File: src/rtl/conv_window_feeder_if.sv
// conv_window_feeder_if: pixel stream, window and kernel-engine handshake bundle
//   master: stream source / kernel engine side (drives frame_start, in_pixel, in_valid, kern_done)
//   slave : feeder side (drives in_ready, window, kern_start, frame_done)
interface conv_window_feeder_if #(
    parameter int MAX_KERNEL = 3
);
    logic                                       frame_start;
    logic [7:0]                                 in_pixel;
    logic                                       in_valid;
    logic                                       in_ready;
    logic [MAX_KERNEL-1:0][MAX_KERNEL-1:0][7:0] window;
    logic                                       kern_start;
    logic                                       kern_done;
    logic                                       frame_done;

    modport master (
        output frame_start, in_pixel, in_valid, kern_done,
        input  in_ready, window, kern_start, frame_done
    );

    modport slave (
        input  frame_start, in_pixel, in_valid, kern_done,
        output in_ready, window, kern_start, frame_done
    );
endinterface

File: src/rtl/conv_window_feeder.sv
// conv_window_feeder: raster pixel stream -> line buffers + KxK sliding window, one kernel launch per full window
//   clk, n_rst (async, active-low)
//   bus.frame_start/in_pixel/in_valid/kern_done in; bus.in_ready/window/kern_start/frame_done out
module conv_window_feeder #(
    parameter int MAX_KERNEL = 3,
    parameter int IMG_W      = 64,
    parameter int IMG_H      = 64
) (
    input logic                  clk,
    input logic                  n_rst,
    conv_window_feeder_if.slave  bus
);
    localparam int K  = MAX_KERNEL;
    localparam int CW = $clog2(IMG_W);
    localparam int RW = $clog2(IMG_H);

    typedef enum logic [2:0] {IDLE, FILL, LAUNCH, WAIT, FDONE} state_t;

    state_t                    state, state_nx;
    logic [CW-1:0]             col;
    logic [RW-1:0]             row;
    logic [7:0]                lb [K-1][IMG_W];
    logic [K-1:0][K-1:0][7:0]  win;
    logic [K-1:0][7:0]         column;
    logic                      accept, complete, col_last, row_last, last_win;

    // frame_start blocks acceptance so an aborting restart never consumes a pixel
    assign bus.in_ready   = state == FILL && !bus.frame_start;
    assign bus.kern_start = state == LAUNCH && !bus.frame_start;
    assign bus.frame_done = state == FDONE && !bus.frame_start;
    assign bus.window     = win;

    assign accept   = bus.in_valid && bus.in_ready;
    assign col_last = col == CW'(IMG_W - 1);
    assign row_last = row == RW'(IMG_H - 1);
    assign complete = accept && row >= RW'(K - 1) && col >= CW'(K - 1);

    // column entering the window: oldest line on top, live pixel at the bottom
    always_comb begin
        column = '0;
        for (int r = 0; r < K - 1; r++)
            column[r] = lb[K-2-r][col];
        column[K-1] = bus.in_pixel;
    end

    always_ff @(posedge clk or negedge n_rst)
        if (!n_rst)
            state <= IDLE;
        else
            state <= state_nx;

    always_comb begin
        state_nx = state;
        if (bus.frame_start)
            state_nx = FILL;
        else
            case (state)
                FILL:    state_nx = complete ? LAUNCH : FILL;
                LAUNCH:  state_nx = WAIT;
                WAIT:    state_nx = bus.kern_done ? (last_win ? FDONE : FILL) : WAIT;
                FDONE:   state_nx = IDLE;
                default: state_nx = IDLE;
            endcase
    end

    always_ff @(posedge clk or negedge n_rst)
        if (!n_rst) begin
            col      <= '0;
            row      <= '0;
            last_win <= 1'b0;
        end else if (bus.frame_start) begin
            col      <= '0;
            row      <= '0;
            last_win <= 1'b0;
        end else if (accept) begin
            col <= col_last ? '0 : col + 1'b1;
            row <= col_last ? (row_last ? '0 : row + 1'b1) : row;
            if (complete)
                last_win <= row_last && col_last;
        end

    always_ff @(posedge clk or negedge n_rst)
        if (!n_rst) begin
            win <= '0;
            for (int k = 0; k < K - 1; k++)
                for (int x = 0; x < IMG_W; x++)
                    lb[k][x] <= '0;
        end else if (accept) begin
            for (int k = K - 2; k > 0; k--)
                lb[k][col] <= lb[k-1][col];
            lb[0][col] <= bus.in_pixel;
            for (int r = 0; r < K; r++) begin
                for (int c = 0; c < K - 1; c++)
                    win[r][c] <= win[r][c+1];
                win[r][K-1] <= column[r];
            end
        end
endmodule
File: src/flat_wrapper.sv
// flat-port wrapper written by rule: the top's interface ports become plain ports
module conv_window_feeder_flat 
#(
    parameter int MAX_KERNEL = 3,
    parameter int IMG_W      = 64,
    parameter int IMG_H      = 64
)
  (clk, n_rst, bus_frame_start, bus_in_pixel, bus_in_valid, bus_kern_done, bus_in_ready, bus_window, bus_kern_start, bus_frame_done);
  conv_window_feeder_if #(.MAX_KERNEL(MAX_KERNEL)) bus_i ();
  input logic clk;
  input logic n_rst;
  input wire logic [$bits(bus_i.frame_start)-1:0] bus_frame_start;
  input wire logic [$bits(bus_i.in_pixel)-1:0] bus_in_pixel;
  input wire logic [$bits(bus_i.in_valid)-1:0] bus_in_valid;
  input wire logic [$bits(bus_i.kern_done)-1:0] bus_kern_done;
  output wire logic [$bits(bus_i.in_ready)-1:0] bus_in_ready;
  output wire logic [$bits(bus_i.window)-1:0] bus_window;
  output wire logic [$bits(bus_i.kern_start)-1:0] bus_kern_start;
  output wire logic [$bits(bus_i.frame_done)-1:0] bus_frame_done;
  assign bus_i.frame_start = bus_frame_start;
  assign bus_i.in_pixel = bus_in_pixel;
  assign bus_i.in_valid = bus_in_valid;
  assign bus_i.kern_done = bus_kern_done;
  assign bus_in_ready = bus_i.in_ready;
  assign bus_window = bus_i.window;
  assign bus_kern_start = bus_i.kern_start;
  assign bus_frame_done = bus_i.frame_done;
  conv_window_feeder #(.MAX_KERNEL(MAX_KERNEL), .IMG_W(IMG_W), .IMG_H(IMG_H)) u_core (.clk(clk), .n_rst(n_rst), .bus(bus_i));
endmodule
File: config.mk
export PLATFORM = ihp-sg13g2
export DESIGN_NAME = conv_window_feeder_flat
export DESIGN_NICKNAME = d
export VERILOG_FILES = /design/src/rtl/conv_window_feeder_if.sv /design/src/rtl/conv_window_feeder.sv /design/src/flat_wrapper.sv
export SDC_FILE = /design/constraint.sdc
export NUM_CORES = 2
export LEC_CHECK = 0
export ABC_AREA = 1
export BUFFER_PORTS_ARGS = -buffer_cell sg13g2_buf_2
export CORE_MARGIN = 17
export CORE_UTILIZATION = 67
export DETAILED_ROUTE_END_ITERATION = 12
export PLACE_DENSITY = 0.89
export SYNTH_ARGS = -nofsm -noshare
export SYNTH_HDL_FRONTEND = slang
export SYNTH_SLANG_ARGS = --single-unit
File: constraint.sdc
create_clock -name clk -period 4.4 [get_ports clk]
set_input_delay 0.66 -clock clk [delete_from_list [all_inputs] [get_ports clk]]
set_output_delay 0.66 -clock clk [all_outputs]
set_load 0.01 [all_outputs]
==> flow_metrics.tcl <==
set metrics [dict create \
    min_period_over_period 0.819 \
    worstSetupEndpointType "register" \
    slew_headroom 0.673 \
    taps 0 \
    finalPower_uw 26700 \
    p_int_uw 21500 \
    final_core_util 0.713 \
    dr.pass1.iters 7 \
    drv_fanout 1 \
    synthDistinctLibCells 29 \
    p_switching_uw 5160 \
    wl_per_cell_um 35.0 \
    metal3_length_mm 109 \
    worst_pin_slew_ps 820 \
    power_leakage_uw 3.62 \
    violations "fanout limit" \
    drive_above_1_share 0.0707 \
    synth_comb_area_leader "simple AND/OR/NAND/NOR gates" \
    wl_metal2_mm 114 \
    antenna_found_initial 0 \
    cap_violations 0 \
    whs_ps 288 \
    cts-resized-gates 0 \
    dr_wl_metal4_mm 33.3 \
    gp_congestion 0.559 \
    cp_data_required_time_ps 4690 \
    synth_fp_nets 6825 \
    cts_buffers 188 \
    rsz0062_at_grt "false" \
    core_um2 155000 \
    seqPwrFrac 0.548 \
    synth-simple-area-share 0.300 \
    setup_viol 0 \
    synth_xor_area_frac 0 \
    ys_ff_latch 1112 \
    io_pins 88 \
    syn2layout_area_growth_pct 5.44 \
    final_cell_mix "nand2_1 (2727), dfrbpq_1 (1112), buf_1 (820)" \
    synth.avg_cell_area_um2 15.4 \
    cts_hold_buf 0 \
    n_antenna_cell 0 \
    finalHoldViolations 0 \
    nets 7401 \
    clk_pin_slew_worst_paths_ps 30 \
    dr_total_vias 52600 \
    final_common_cell "nand2_1" \
    yosysWarnings 1 \
    place_hpwl_mm 183 \
    cts_tree "built" \
    cp_max_fo 8 \
    rows 104 \
    sw_frac_of_total 0.193 \
    drc 0 \
    grt_max_degree 17 \
    grt_first_pass_wirelength_mm 381 \
    postCtsSetupBuffers 0 \
    grt_util_all_layers 0.176 \
    fp.dieW_um 430 \
    combPwrFrac 0.083 \
    synthMuxAreaShare 0.000345 \
    hold_path_class "reg -> reg" \
    start_kind "register" \
    r2r_cells 18 \
    peakVddDrop_uv 6000 \
    fillers 6376 \
    power.density_nw_per_um2 241 \
    clk_path_buf_depth 4 \
    slew_violations 0 \
    synth_top_area_frac 0.518 \
    drt_iter0_drc 5914 \
    portBuffers 87 \
    die_h_um 430 \
    design.die.area_um2 185000 \
    synth_compound_area_frac 0.0709 \
    fin_skew_ps 22.0 \
    fin_tns_setup_ps 0 \
    ys_seq_area_frac 0.518 \
    clock_latency_ps 420 \
    max_clock_freq_ghz 0.278 \
    start_util 0.676 \
    pwr-share-clk 0.369 \
    outcome "finished with violations" \
    drt_wl_total_mm 259 \
    period_needed_ps 3600 \
    cts_sinks 1112 \
    grt_pass1_vias 49200 \
    via_per_inst 7.11 \
    drtAntennaViolNets 0 \
    htree_levels 5 \
    cp.arrival_ps 3890 \
    overflow 0 \
    synth_area_um2 105000 \
    path_class "reg -> reg" \
    root_buffer "buf_16" \
    ys_top_cells_by_area "dfrbpq_1 (52%), nand2_1 (19%), a21oi_1 (5.9%)" \
    synth.largest_area_cell "dfrbpq_1" \
    synthCells 6812 \
    hold_depth 2 \
]
[area by class of cell]
| class | count | area [um2] | share of cell area |
|---|---|---|---|
| inverters | 216 | 1430 | 0.0129 |
| clock buffers | 199 | 9030 | 0.0815 |
| flip-flops and latches | 1112 | 54500 | 0.492 |
| multi-input cells | 4955 | 39100 | 0.352 |
| repair buffers | 915 | 6830 | 0.0616 |
[power by group through the flow]
stage,registers [uW],logic (uW),clock network [uW]
after floorplan,14700,1540,0
after global placement,14700,2030,0
after detailed placement,14700,2100,0
after CTS,14600,2160,9720
after global routing,14700,2370,10100
final,14600,2230,9840
[cells in the mapped netlist]
library cell,instances
nand2_1,2727
dfrbpq_1,1112
nor2_1,724
a21oi_1,688
nand3_1,326
buf_8,254
nor2b_1,136
inv_1,132
o21ai_1,105
buf_4,91
buf_1,86
nand2_2,77
nor2_2,63
buf_2,62
inv_2,62
nor3_1,40
nand2b_1,37
buf_16,36
inv_4,19
a22oi_1,17
a221oi_1,4
inv_8,3
nor3_2,3
mux2_1,2
nand3b_1,2
a21oi_2,1
nand4_1,1
nor2b_2,1
nor4_1,1
[worst paths after layout]
kind / to / slack [ps] / from
min: u_core.bus.window[24]$_DFFE_PN0P_ / 290 / u_core.bus.window[24]$_DFFE_PN0P_
max reg2reg: u_core.lb[90]$_DFFE_PN0P_ / 800 / u_core.col[1]$_DFFE_PN0P_
max in group asynchronous: u_core.lb[475]$_DFFE_PN0P_ / 2460 / n_rst
min reg2reg: u_core.bus.window[24]$_DFFE_PN0P_ / 290 / u_core.bus.window[24]$_DFFE_PN0P_
min in group asynchronous: u_core.lb[803]$_DFFE_PN0P_ / 820 / n_rst
max: u_core.lb[90]$_DFFE_PN0P_ / 800 / u_core.col[1]$_DFFE_PN0P_
[routing by layer]
| layer | part of all wire | up-vias | global-route usage |
|---|---|---|---|
| Metal1 | - | 23400 | - |
| Metal2 | 0.44 | 24700 | 0.425 |
| Metal3 | 0.42 | 4254 | 0.268 |
| Metal4 | 0.13 | 208 | 0.0253 |
| Metal5 | 0.0090 | - | 0.00224 |
[sequential cells by signal, summed over array words and instances, names as in the netlist]
register and flops:
u_core.last_win 1, u_core.state 3, u_core.col 6, u_core.bus.window 72, u_core.lb 1024, u_core.row 6
[kinds of logic (layout without fill, tap and decap cells)]
kind of cell,Yosys count,in the layout
AND/OR/NAND/NOR,4138,4138
flip-flops,1112,1112
AO/OA/AOI/OAI,815,815
buffers and inverters,745,1330
multiplexers,2,2
[per-stage QoR]
step | setup WS (ps) | instances | instance area, um2
after floorplan | 2690 | 6812 | 105000
after global placement | 1050 | 7198 | 102000
after detailed placement | 942 | 7198 | 102000
after CTS | 905 | 7397 | 111000
after global routing | 748 | 7397 | 111000
final | 798 | 7397 | 111000
[critical path: stages, from the launching register on]
cell	delay (ps)
dfrbpq_1	240
buf_1	200
inv_8	60
nor2_1	460
buf_1	300
buf_1	270
buf_1	210
nand2_1	80
nand2_1	60
a21oi_1	100
nand2_1	70
nand2_1	130
nand2_1	140
nor2_1	120
nand2_2	180
buf_1	330
buf_1	350
nand2_2	100
nand2_1	50
No activity file was read; power rests on OpenSTA's default activity.
